$ cat src/rtl/stage_select.sv
// Switch-driven stage selector: synchronises, debounces and validates a 10-bit thermometer
// switch code and commits stage 0..9. Optional macro STAGE_SELECT_BUBBLE_FIX_EN corrects bubbled codes.
module stage_select #(
  parameter int DEBOUNCE_CYCLES = 500000
) (
  input  logic        clk,
  input  logic        resetN,
  input  logic [9:0]  sw,
  input  logic        hold,
  output logic [31:0] stage,
  output logic        stage_change,
  output logic        code_error
);

  localparam int CW = $clog2(DEBOUNCE_CYCLES) + 1;
  localparam logic [CW-1:0] CNT_LAST = CW'(DEBOUNCE_CYCLES - 1);
  localparam logic [9:0] CODE_RST = 10'b0000000001;

  typedef enum logic [1:0] {
    ST_STABLE = 2'd0,
    ST_SETTLE = 2'd1,
    ST_COMMIT = 2'd2
  } state_t;

  state_t        r_state, w_state_nxt;
  logic [9:0]    r_s1, r_s2;
  logic [9:0]    r_ref_code, w_ref_nxt;
  logic [9:0]    r_cand, w_cand_nxt;
  logic [CW-1:0] r_cnt, w_cnt_nxt;
  logic [3:0]    r_stage, w_stage_nxt;
  logic          r_change, w_change_nxt;
  logic          r_error, w_error_nxt;
  logic [4:0]    w_dec;

  // Returns {legal, stage}; stage is only meaningful when legal is set.
  function automatic logic [4:0] f_decode(input logic [9:0] code);
    logic [3:0] v_acc;
    logic       v_ok;
    v_acc = 4'd0;
    v_ok  = 1'b0;
`ifdef STAGE_SELECT_BUBBLE_FIX_EN
    for (int i = 0; i < 10; i++) begin
      if (code[i]) begin
        v_acc = 4'(i);
        v_ok  = 1'b1;
      end
    end
`else
    for (int i = 0; i < 10; i++) begin
      v_acc = v_acc + {3'd0, code[i]};
    end
    v_ok  = (code != 10'd0) && ((code & (code + 10'd1)) == 10'd0);
    v_acc = v_acc - 4'd1;
`endif
    return {v_ok, v_acc};
  endfunction

  assign w_dec        = f_decode(r_cand);
  assign stage        = {28'd0, r_stage};
  assign stage_change = r_change;
  assign code_error   = r_error;

  // Synchroniser and all state registers.
  always_ff @(posedge clk or negedge resetN) begin
    if (!resetN) begin
      r_s1       <= CODE_RST;
      r_s2       <= CODE_RST;
      r_state    <= ST_STABLE;
      r_ref_code <= CODE_RST;
      r_cand     <= CODE_RST;
      r_cnt      <= '0;
      r_stage    <= 4'd0;
      r_change   <= 1'b0;
      r_error    <= 1'b0;
    end else begin
      r_s1       <= sw;
      r_s2       <= r_s1;
      r_state    <= w_state_nxt;
      r_ref_code <= w_ref_nxt;
      r_cand     <= w_cand_nxt;
      r_cnt      <= w_cnt_nxt;
      r_stage    <= w_stage_nxt;
      r_change   <= w_change_nxt;
      r_error    <= w_error_nxt;
    end
  end

  // Debounce FSM: any change of the synchronised sample restarts settling.
  always_comb begin
    w_state_nxt  = r_state;
    w_ref_nxt    = r_ref_code;
    w_cand_nxt   = r_cand;
    w_cnt_nxt    = r_cnt;
    w_stage_nxt  = r_stage;
    w_change_nxt = 1'b0;
    w_error_nxt  = r_error;
    case (r_state)
      ST_STABLE: begin
        if (r_s2 != r_ref_code) begin
          w_state_nxt = ST_SETTLE;
          w_cand_nxt  = r_s2;
          w_cnt_nxt   = '0;
        end else begin
          w_state_nxt = ST_STABLE;
        end
      end
      ST_SETTLE: begin
        if (r_s2 != r_cand) begin
          w_cand_nxt = r_s2;
          w_cnt_nxt  = '0;
        end else if (r_cnt == CNT_LAST) begin
          w_state_nxt = ST_COMMIT;
        end else begin
          w_cnt_nxt = r_cnt + CW'(1);
        end
      end
      ST_COMMIT: begin
        if (r_s2 != r_cand) begin
          w_state_nxt = ST_SETTLE;
          w_cand_nxt  = r_s2;
          w_cnt_nxt   = '0;
        end else if (hold) begin
          w_state_nxt = ST_COMMIT;
        end else begin
          w_ref_nxt   = r_cand;
          w_state_nxt = ST_STABLE;
          if (w_dec[4]) begin
            w_stage_nxt  = w_dec[3:0];
            w_error_nxt  = 1'b0;
            w_change_nxt = (w_dec[3:0] != r_stage);
          end else begin
            w_error_nxt = 1'b1;
          end
        end
      end
      default: begin
        w_state_nxt = ST_STABLE;
      end
    endcase
  end

endmodule
$ cat config.mk
export PLATFORM = asap7
export DESIGN_NAME = stage_select
export DESIGN_NICKNAME = d
export VERILOG_FILES = /design/src/rtl/stage_select.sv
export SDC_FILE = /design/constraint.sdc
export NUM_CORES = 1
export LEC_CHECK = 0
export BUFFER_PORTS_ARGS = -buffer_cell BUFx2_ASAP7_75t_R
export CAP_MARGIN = 20
export CORE_MARGIN = 0.5
export CORE_UTILIZATION = 25
export CORNER = BC
export CTS_CLUSTER_SIZE = 12
export DETAILED_ROUTE_END_ITERATION = 10
export MAX_ROUTING_LAYER = M5
export PLACE_DENSITY = 0.53
export RECOVER_POWER = 100
export SYNTH_ARGS = -nofsm -noshare
export SYNTH_HDL_FRONTEND = slang
export SYNTH_SLANG_ARGS = --single-unit
$ cat constraint.sdc
# times in ps, capacitances in fF
create_clock -name clk -period 935 [get_ports clk]
set_input_delay 93.5 -clock clk [delete_from_list [all_inputs] [get_ports clk]]
set_output_delay 93.5 -clock clk [all_outputs]
set_load 1 [all_outputs]
### Word-level counts from Yosys, hierarchy flattened

Index checks and enable logic that the tools add are counted.

* bits in registers: 68
* input bits: 13
* output and inout bits: 34

* $add $sub $neg: 12
* eq/ne operators: 12
* mux-type cells: 19
* bitwise gates (word level): 3
* reduce and logical (&&, ||, !) cells: 12

Operators by type and width (number)
* 2-to-1 mux 20 bit: 4
* one-hot mux 20 bit (3 select lines): 1
* adder 4 x 1 -> 4 bit: 6
* adder 20 x 1 -> 20 bit, second input constant: 1
* == test 20 x 19 -> 1 bit, second input constant: 1
* 2-to-1 mux 10 bit: 2
* inequality test 10 bit: 2
* one-hot mux 10 bit (2 select lines): 1
* adder 10 x 1 -> 10 bit, second input constant: 1
* bitwise AND 10 bit: 1
* zero test 10 bit: 1
* nonzero test 10 bit: 1
* 2-to-1 mux 2 bit: 4
* inequality test 2 bit, second input constant: 4
* AND reduction 4 bit: 2
* 2-to-1 mux 1 bit: 6
* one-hot mux 2 bit (3 select lines): 1
* AND reduction 3 bit: 2
* adder 3 x 1 -> 4 bit: 1
* inequality test 4 bit: 1
* subtractor 4 x 1 -> 4 bit, second input constant: 1
* adder 2 x 1 -> 3 bit: 1
* inequality test 3 bit, second input constant: 1
* nonzero test 3 bit: 1
* 10 further kinds: 11

### Longest topological paths before layout

Gate-level depths: netlist of the first run.

* depth in word-level cells: 15
* depth in mapped cells: 12

### Worst setup path after synthesis of the first run

OpenSTA, ideal clock, no wires.

* kind: register to register
* start point: register r_cand[6]
* end point: register r_change, in the netlist stage_change
* library setup time: 5.0 ps
* arrival: 373.0 ps
* slack: 557.0 ps
* stages on the path, launching flop included: 11
* path buffers: 0
* period minus slack after synthesis: 378.0 ps
* cells stage by stage: DFFASRHQNx1 FAx1 FAx1 FAx1 INVx1 FAx1 INVx1 FAx1 XNOR2x2 OR4x1 AND2x2

* cells in the longest elaborated chain, start to end: 10

Ends and longest elaborated chain
* from (decl): RTL line 28 `logic [9:0] r_cand, w_cand_nxt;`
* from (signal assigned): RTL line 80 `r_cand <= w_cand_nxt;`
* adder 4 x 1 -> 4 bit (4 in series): RTL line 50 `v_acc = v_acc + {3'd0, code[i]};`
* subtractor 4 x 1 -> 4 bit: RTL line 53 `v_acc = v_acc - 4'd1;`
* named net w_dec[1]: RTL line 33 `logic [4:0] w_dec;`
* inequality test 4 bit: RTL line 130 `w_change_nxt = (w_dec[3:0] != r_stage);`
* 2-to-1 mux 1 bit: RTL line 127 `if (w_dec[4]) begin`
* 2-to-1 mux 1 bit: RTL line 122 `end else if (hold) begin`
* 2-to-1 mux 1 bit: RTL line 118 `if (r_s2 != r_cand) begin`
* 2-to-1 mux 1 bit: RTL line 97 `case (r_state)`
* named net w_change_nxt: RTL line 31 `logic r_change, w_change_nxt;`
* to (signal assigned): RTL line 83 `r_change <= w_change_nxt;`
* to (decl): RTL line 31

The timed path passes the listed nets, and every way through them passes these cells.
A chain may end at the register's enable or synchronous reset.

### Worst setup path in the final report of the first run

Ends and elaborated chain as after synthesis.

==> impl_metrics.csv, run 1 <==
group,metric,value,unit
layout,fill_cells,1030,
yosys,synth.top_cells.by_count,"INVx1, DFFASRHQNx1, BUFx2, NAND2x1, XNOR2x2",
drt,drt_iter0_drc,130,
clock_network,cts_buffers,9,
placed_design,hpwl,670,µm
die,core,221,µm²
die,die_x,16.0,µm
grt,grt_pass1_wl,1.53,mm
setup_path,critPathLaunchType,"register",
clock_network,cts.sinks,68,
power_and_ir_drop,power_density,3170,nW/µm²
power_and_ir_drop,total_power,200,µW
sta,period_needed,404,ps
yosys,synthCells,383,
yosys,ys.flop_type,"DFFASRHQNx1",
die,start_util,0.253,
drt,via_per_inst,5.91,
sta,rsz0062_at_grt,"false",
power_and_ir_drop,ir_worst_vdd,0.841,mV
yosys,synthArstFlopShare,1.00,
layout,layout.area.seq,25.8,µm²
clock_network,post-cts-setup-buffer-count,0,
yosys,synth_top_area_share,0.460,
drt,ant_nets,0,
clock_network,clock_latency,49,ps
grt,grt_remaining_overflow,0,
sta,drv_slew,0,
drt,drt_first_pass_iters,4,
setup_path,crit_type,"register to register",
drt,wl_m2,393,µm
layout,area_growth_syn_to_layout,12.5,%
yosys,avgSynthCellArea,0.146,µm²
clock_network,htree_levels,3,
status,status,"finished clean",
sta,tightest_slew,151,ps
yosys,syn_area,56.0,µm²
sta,finalSetupViolCount,0,
setup_path,crit_fanout,5,
grt,grt_usage,0.0603,
worst_hold_path,hp-class,"register to register",
sta,fin_tns_setup,0,ps
layout,finalNetCount,487,
drt,dr_wl_m3,452,µm
sta,slew_headroom,0.529,
drt,wl_per_cell,1.59,µm
run,cap_viol_max_count,0,
sta,holdWs,29.2,ps
yosys,synth.distinct_cells,40,
drt,top_layer,"M5",
setup_path,slowest_delay,70,ps
yosys,yosysWarnings,1,
clock_network,cts_resized,0,
sta,finalCritPeriodShare,0.432,
clock_network,cts_tree,"done",
yosys,synth_xor_area_frac,0.0802,
layout,antenna_cells,0,
layout,multi_input_area,23.7,µm²
die,die_y,16.0,µm
layout,post-route-util,0.285,
setup_path,path_cells,"FAx1 -> FAx1 -> FAx1 -> INVx1 -> FAx1 -> INVx1 -> FAx1 -> XNOR2x2 -> OR4x1 -> AND2x2",
sta,clock_skew,4.91,ps
placed_design,dpl.cell_count,568,
die,io_pins,47,
clock_network,cts-root-buf,"BUFx4",
layout,drive_gt1_frac,0.230,
die,num_rows,55,
drt,drc,0,
clock_network,path_clk_slew,18,ps
yosys,synth_comb_area_leader,"simple AND/OR/NAND/NOR gates",
placed_design,port_buffers,18,
setup_path,end_kind,"register",
clock_network,cts_max_path_buffers,2,
power_and_ir_drop,p_leak,28.1,nW
drt,wirelength,929,µm
yosys,synthTopCellsByArea,"DFFASRHQNx1, XNOR2x2, INVx1",
sta,fmax,2470,MHz
yosys,synth.most_common_cell,"INVx1",
yosys,synth-compound-area-share,0.153,
yosys,synth_fa_ha_area_frac,0.0182,
layout,instances_no_fill,584,
setup_path,cp.required,980,ps
yosys,ys_ff_latch,68,
yosys,yosysTopAreaCell,"DFFASRHQNx1",
clock_network,postCtsHoldBufs,0,
drt,via_count,3449,
sta,hold_viol_final,0,
placed_design,gp_congestion,0.569,
die,dieArea,255,µm²
setup_path,critPathMostFrequentCell,"FAx1",
setup_path,slowest_stage,"FAx1",
grt,grt_pass1_vias,3185,
setup_path,worstPathArrival,449,ps
drt,dr_wl_m4,44,µm
yosys,yosys.area_share.simple,0.177,
grt,grt_max_degree,45,
yosys,synth_seq_area_share,0.460,
[registers in the layout, summed over array words and instances, names as in the netlist]
register / flops
r_ref_code: 10
r_s1: 10
r_s2: 10
r_cnt: 20
r_state: 2
code_error: 1
r_stage: 4
r_cand: 10
stage_change: 1
[layout make-up]
class | instances | area share
flip-flops and latches | 68 | 0.409
clock buffers | 11 | 0.0201
clock inverters | 5 | 0.00648
well taps | 110 | 0.0509
inverters | 71 | 0.0493
multi-input cells | 204 | 0.376
repair buffers | 19 | 0.0220
tie cells | 96 | 0.0666
[per-stage QoR]
stage	worst slack, ps	area [µm²]
6_report	531	63.0
5_1_grt	510	63.0
4_1_cts	530	63.4
3_5_place_dp	532	61.7
3_3_place_gp	542	61.7
2_1_floorplan	557	60.1
[power breakdown]
part	switching, mW	internal, mW	total [mW]
clock	0.0422	0.0356	0.0779
sequential	0.00444	0.0777	0.0821
combinational	0.0201	0.0198	0.0399
[placed cells by master, fill, tap and decap left out, drive strengths merged, types with 9 or more instances in the layout]
cell / instances
AND4: 9
AND2: 11
AO21: 20
AND3: 15
DFFASRHQN: 68
NAND2: 30
XNOR2: 23
TIEHI: 68
TIELO: 28
BUF: 30
OA21: 22
AOI21: 10
INV: 76
[critical path: cells and delay by family (launching register included)]
kind | cells | cell delay (ps)
buffers and inverters | 2 | 32
XOR/XNOR | 1 | 31
adder cells (fa/ha/maj) | 5 | 238
AND/OR/NAND/NOR | 2 | 38
flip-flops | 1 | 62
[path summary, 6_finish.rpt]
path                            slack [ps]                      to  cells after the start                  start
max in group asynchronous              748       r_s1[0]$_DFF_PN1_                      2                 resetN
worst max register to register         531  stage_change$_DFF_PN0_                     10  r_cand[6]$_DFFE_PN0P_
min in group asynchronous               56       r_s1[4]$_DFF_PN0_                      1                 resetN
worst min register to register          29       r_s2[9]$_DFF_PN0_                      1      r_s1[9]$_DFF_PN0_
worst min-delay path                    29       r_s2[9]$_DFF_PN0_                      1      r_s1[9]$_DFF_PN0_
worst max-delay path                   531  stage_change$_DFF_PN0_                     10  r_cand[6]$_DFFE_PN0P_
[metal layers]
layer  up-vias  GRT usage
M1        1291          -
M3         163     0.0852
M2        1954      0.110
M5           0     0.0234
M7           -          -
M4          41     0.0108
M6           0          -
[cell families (layout without fill, tap and decap cells)]
logic type | count (synthesis) | count (layout)
compound gates | 72 | 72
fa+ha+maj | 5 | 5
buf+inv | 109 | 106
flops | 68 | 68
xor+xnor | 28 | 28
other cells | 2 | 96
simple gates | 99 | 99
(Power assumes the default switching activity.)
==> run 2, diff against run 1 <==
==> constraint.sdc (replaced) <==
# times in ps, capacitances in fF
create_clock -name clk -period 395 [get_ports clk]
set_input_delay 39.5 -clock clk [delete_from_list [all_inputs] [get_ports clk]]
set_output_delay 39.5 -clock clk [all_outputs]
set_load 1 [all_outputs]
==> impl_metrics.csv, run 2 (same netlist as run 1, synthesis figures left out) <==
group,metric,value,unit
status,status,"finished clean",
placed_design,gp_congestion,0.570,
layout,layout_common_cells,"INVx1, DFFASRHQNx1, TIEHIx1, BUFx2, NAND2x1",
sta,worst_slack,22.0,ps
setup_path,slowest_stage,"FAx1",
worst_hold_path,holdPathStages,3,
sta,rsz0062_at_grt,"false",
layout,top_register,"r_cnt",
clock_network,cts_max_path_buffers,2,
power_and_ir_drop,sw_frac_of_total,0.303,
die,io_pins,47,
sta,drv_slew,0,
power_and_ir_drop,pwr-share-clk,0.415,
grt,grt_remaining_overflow,0,
grt,grt_pass1_wl,1.55,mm
placed_design,hpwl,681,µm
drt,drc,0,
setup_path,r2r-end,"stage_change$_DFF_PN0_",
placed_design,port_buffers,18,
placed_design,dp_slack,2.60,ps
setup_path,worstPathArrival,417,ps
setup_path,cp.required,439,ps
clock_network,cts_buffers,9,
setup_path,ff2ff_setup_slack,22,ps
worst_hold_path,hp-class,"input port to register",
die,core,221,µm²
setup_path,crit_fanout,3,
setup_path,reg2reg_depth,10,
drt,ant_nets,0,
power_and_ir_drop,seqPwrFrac,0.381,
drt,wirelength,937,µm
worst_hold_path,min_from,"sw[2]",
sta,fmax,2680,MHz
setup_path,end_kind,"register",
setup_path,critPathLaunchType,"register",
sta,hold_viol_final,0,
drt,drt_first_pass_iters,3,
layout,final_common_cell,"INVx1",
power_and_ir_drop,p_int,352,µW
power_and_ir_drop,p_sw,153,µW
clock_network,cts-root-buf,"BUFx4",
sta,fin_tns_setup,0,ps
die,die_y,16.0,µm
layout,largest_reg_flops,20,
die,die_x,16.0,µm
clock_network,htree_levels,3,
sta,slew_headroom,0.507,
grt,grt_usage,0.0608,
sta,finalSetupViolCount,0,
layout,fill_cells,1039,
clock_network,cts.sinks,68,
power_and_ir_drop,power_density,7740,nW/µm²
die,dieArea,255,µm²
setup_path,r2r_start,"r_cand[4]$_DFFE_PN0P_",
drt,via_per_inst,5.73,
layout,drive_gt1_frac,0.270,
setup_path,crit_type,"register to register",
layout,final_cell_area,65.3,µm²
run,cap_viol_max_count,0,
grt,grt_max_degree,47,
clock_network,clock_latency,47,ps
sta,period_needed,373,ps
layout,antenna_cells,0,
setup_path,path_cells,"FAx1 -> FAx1 -> FAx1 -> INVx1 -> FAx1 -> INVx1 -> FAx1 -> XNOR2x2 -> OR4x1 -> AND2x2",
setup_path,slowest_delay,56,ps
die,num_rows,55,
placed_design,dpl_cell_area,62.1,µm²
clock_network,path_clk_slew,18,ps
die,start_util,0.253,
layout,finalNetCount,513,
sta,finalCritPeriodShare,0.944,
power_and_ir_drop,ir_worst_vdd,1.72,mV
worst_hold_path,hold_end,"r_s1[2]$_DFF_PN0_",
power_and_ir_drop,p_leak,29.7,nW
layout,area_growth_syn_to_layout,16.6,%
clock_network,cts_tree,"done",
drt,wl_per_cell,1.54,µm
grt,grt_pass1_vias,3294,
drt,via_count,3493,
power_and_ir_drop,pwr-share-comb,0.204,
drt,drt_iter0_drc,56,
setup_path,critPathMostFrequentCell,"FAx1",
sta,tightest_slew,158,ps
clock_network,cts_resized,0,
sta,clock_skew,3.19,ps
==> run 2: cell types whose count changed in the layout (fill, tap and decap cells not counted) <==
cell | before | now
BUFx3 | 0 | 5
BUFx12 | 0 | 2
BUFx2 | 19 | 41
INVx5 | 1 | 0
INVx3 | 3 | 1
==> run 2: how the worst max path moves through the flow <==
stage / slack [ps] / startpoint / to / cells after the start
after detailed placement: 3 / r_cand[6]$_DFFE_PN0P_ / stage_change$_DFF_PN0_ / 10
final: 22 / r_cand[4]$_DFFE_PN0P_ / stage_change$_DFF_PN0_ / 10
after global placement: 18 / r_cand[6]$_DFFE_PN0P_ / stage_change$_DFF_PN0_ / 10
after CTS: 1 / r_cand[6]$_DFFE_PN0P_ / stage_change$_DFF_PN0_ / 10
after global routing: 6 / r_cand[4]$_DFFE_PN0P_ / stage_change$_DFF_PN0_ / 10
after floorplan: 17 / r_cand[6]$_DFFE_PN0P_ / stage_change$_DFF_PN0_ / 10
==> run 2: per-layer routing <==
| layer | global-route usage | vias up | wire length, µm |
|---|---|---|---|
| M6 | - | 0 | 0 |
| M4 | 0.0115 | 40 | 46 |
| M5 | 0.0220 | 0 | 36 |
| M7 | - | - | 0 |
| M3 | 0.0894 | 137 | 455 |
| M1 | - | 1342 | - |
| M2 | 0.108 | 1974 | 400 |
==> run 2: worst max-delay path, delay by kind of cell (launching register included) <==
kind                     cells  cell delay [ps]
flip-flops                   1               51
AND/OR/NAND/NOR              2               38
adder cells (fa/ha/maj)      5              217
buffers and inverters        2               32
XOR/XNOR                     1               31
==> run 2: layout make-up <==
class	instances	area, µm²	area share
tie	96	4.20	0.0643
inverter	71	3.11	0.0476
tap	110	3.21	0.0491
clock inverter	2	0.160	0.00246
sequential	68	25.8	0.395
multi-input combinational	204	23.7	0.363
clock buffer	14	1.81	0.0277
timing repair buffer	45	3.35	0.0514
==> run 2: repair_timing <==
action | in CTS | in global routing
endpoints found under the setup margin | 0 | 1
setup buffers | 0 | 1
hold endpoints to repair | 10 | 3
hold buffers | 17 | 3
==> run 2: through the flow <==
step	cells	utilization	total power, mW	hold WS, ps
2_1_floorplan	477	-	0.286	13.7
3_3_place_gp	573	0.281	0.295	31.0
5_1_grt	610	0.295	0.524	9.91
3_5_place_dp	573	0.281	0.296	31.1
6_report	610	0.295	0.506	13.6
4_1_cts	606	0.295	0.510	0.0106
==> run 2: power by group through the flow <==
| stage | clock network [mW] | registers [mW] | logic, mW |
|---|---|---|---|
| after floorplan | 0 | 0.197 | 0.0894 |
| after global placement | 0 | 0.197 | 0.0972 |
| after detailed placement | 0 | 0.198 | 0.0983 |
| after CTS | 0.215 | 0.193 | 0.102 |
| after global routing | 0.223 | 0.193 | 0.108 |
| final | 0.210 | 0.193 | 0.103 |
==> run 3, diff against run 2 <==
--- a/config.mk
+++ b/config.mk
@@ -15,6 +15,7 @@
 export MAX_ROUTING_LAYER = M5
 export PLACE_DENSITY = 0.53
 export RECOVER_POWER = 100
+export REMOVE_ABC_BUFFERS = 1
 export SYNTH_ARGS = -nofsm -noshare
 export SYNTH_HDL_FRONTEND = slang
 export SYNTH_SLANG_ARGS = --single-unit
==> impl_metrics.csv, run 3 (same netlist as run 1, synthesis figures left out) <==
group,metric,value,unit
status,status,"finished clean",
clock_network,cts-root-buf,"BUFx4",
layout,largest_reg_flops,20,
sta,finalCritPeriodShare,0.957,
setup_path,path_buf_inv,3,
layout,area_growth_syn_to_layout,16.7,%
grt,grt_usage,0.0599,
sta,slew_headroom,0.382,
drt,ant_nets,0,
die,die_x,16.0,µm
clock_network,cts_max_path_buffers,2,
run,cap_viol_max_count,0,
clock_network,cts_resized,0,
clock_network,cts_buffers,9,
drt,dr_wl_m3,444,µm
drt,dr_wl_m4,45,µm
placed_design,gp_congestion,0.547,
power_and_ir_drop,p_leak,29.6,nW
die,dieArea,255,µm²
setup_path,path_cells,"FAx1 -> FAx1 -> FAx1 -> INVx1 -> FAx1 -> INVx1 -> FAx1 -> BUFx3 -> XNOR2x2 -> OR4x1 -> AND2x2",
die,core,221,µm²
clock_network,cts_tree,"done",
sta,fmax,2650,MHz
drt,wirelength,924,µm
drt,drt_iter0_drc,90,
grt,grt_remaining_overflow,0,
layout,instances_no_fill,611,
die,num_rows,55,
sta,hold_viol_final,0,
placed_design,port_buffers,18,
clock_network,clock_latency,47,ps
drt,via_per_inst,5.68,
layout,drive_gt1_frac,0.273,
setup_path,slowest_delay,59,ps
clock_network,path_clk_slew,17,ps
power_and_ir_drop,ir_worst_vdd,1.94,mV
sta,fin_tns_setup,0,ps
placed_design,hpwl,678,µm
grt,grt_pass1_wl,1.52,mm
drt,wl_m2,401,µm
sta,clock_skew,2.98,ps
worst_hold_path,hp-class,"input port to register",
drt,via_count,3473,
drt,drt_first_pass_iters,3,
setup_path,end_kind,"register",
power_and_ir_drop,total_power,490,µW
layout,top_register,"r_cnt",
layout,post-route-util,0.295,
sta,tightest_slew,198,ps
die,start_util,0.253,
sta,finalSetupViolCount,0,
layout,finalNetCount,515,
placed_design,dpl.cell_count,574,
setup_path,crit_type,"register to register",
setup_path,slowest_stage,"FAx1",
setup_path,worstPathArrival,421,ps
setup_path,critPathMostFrequentCell,"FAx1",
die,io_pins,47,
drt,drc,0,
die,die_y,16.0,µm
setup_path,cp.required,438,ps
layout,antenna_cells,0,
grt,grt_pass1_vias,3276,
setup_path,crit_fanout,3,
clock_network,cts.sinks,68,
layout,final_common_cell,"INVx1",
power_and_ir_drop,power_density,7500,nW/µm²
setup_path,cp_top_family,"adder cells",
clock_network,htree_levels,3,
drt,wl_per_cell,1.51,µm
sta,drv_slew,0,
layout,layout_common_cells,"INVx1, DFFASRHQNx1, TIEHIx1, BUFx2, NAND2x1",
setup_path,critPathLaunchType,"register",
sta,period_needed,378,ps
grt,grt_max_degree,56,
[run 3: final cells by class]
cell class / instances / area [µm²]
multi-input cells: 204 / 23.9
tie cells: 96 / 4.20
inverters: 71 / 3.11
clock inverters: 3 / 0.233
repair buffers: 47 / 3.51
clock buffers: 12 / 1.46
fillers: 1024 / 156
well taps: 110 / 3.21
flip-flops and latches: 68 / 25.8
[run 3: power by group]
group	internal (mW)	total [mW]	leakage (nW)	switching, mW
Sequential	0.184	0.193	7.51	0.00869
Clock	0.0955	0.189	1.35	0.0935
Combinational	0.0553	0.108	20.8	0.0528
Total	0.335	0.490	29.6	0.155
[run 3: worst paths after layout]
check | startpoint | to | slack (ps) | cells past startpoint
min reg2reg | r_s1[1]$_DFF_PN0_ | r_s2[1]$_DFF_PN0_ | 30 | 1
min | sw[2] | r_s1[2]$_DFF_PN0_ | 13 | 3
min in group asynchronous | resetN | r_s1[3]$_DFF_PN0_ | 25 | 1
max reg2reg | r_cand[6]$_DFFE_PN0P_ | stage_change$_DFF_PN0_ | 17 | 11
max | r_cand[6]$_DFFE_PN0P_ | stage_change$_DFF_PN0_ | 17 | 11
max in group asynchronous | resetN | r_cnt[18]$_DFFE_PN0P_ | 284 | 2
[run 3: what timing repair did]
action | 4_1_cts | 5_1_grt
setup buffers | 0 | 2
pin swaps | 1 | 2
hold endpoints to repair | 10 | 4
gates cloned | 0 | 0
hold buffers | 16 | 4
endpoints found under the setup margin | 1 | 1
[run 3: worst register-to-register path, stage delays in order, from the launching register on]
cell	delay (ps)
DFFASRHQNx1	51
FAx1	53
FAx1	59
FAx1	49
INVx1	14
FAx1	20
INVx1	16
FAx1	31
BUFx3	18
XNOR2x2	24
OR4x1	25
AND2x2	15
[run 3: through the flow]
| stage | cell area (µm²) | hold slack [ps] | worst slack (ps) |
|---|---|---|---|
| after global routing | 65.3 | 9.99 | -0.122 |
| after detailed placement | 62.2 | 31.1 | 2.81 |
| final | 65.3 | 13.3 | 17.1 |
| after global placement | 62.2 | 30.9 | 17.0 |
| after CTS | 65.1 | 0.0240 | 0.413 |
| after floorplan | 57.1 | 13.7 | 16.8 |
[run 3: metal layers]
metal,part of all wire,vias to the layer above,GRT usage
M5,0.035,0,0.0209
M3,0.48,153,0.0880
M2,0.43,1938,0.105
M4,0.049,37,0.0129
M6,0,0,-
M7,0,-,-
M1,-,1345,-
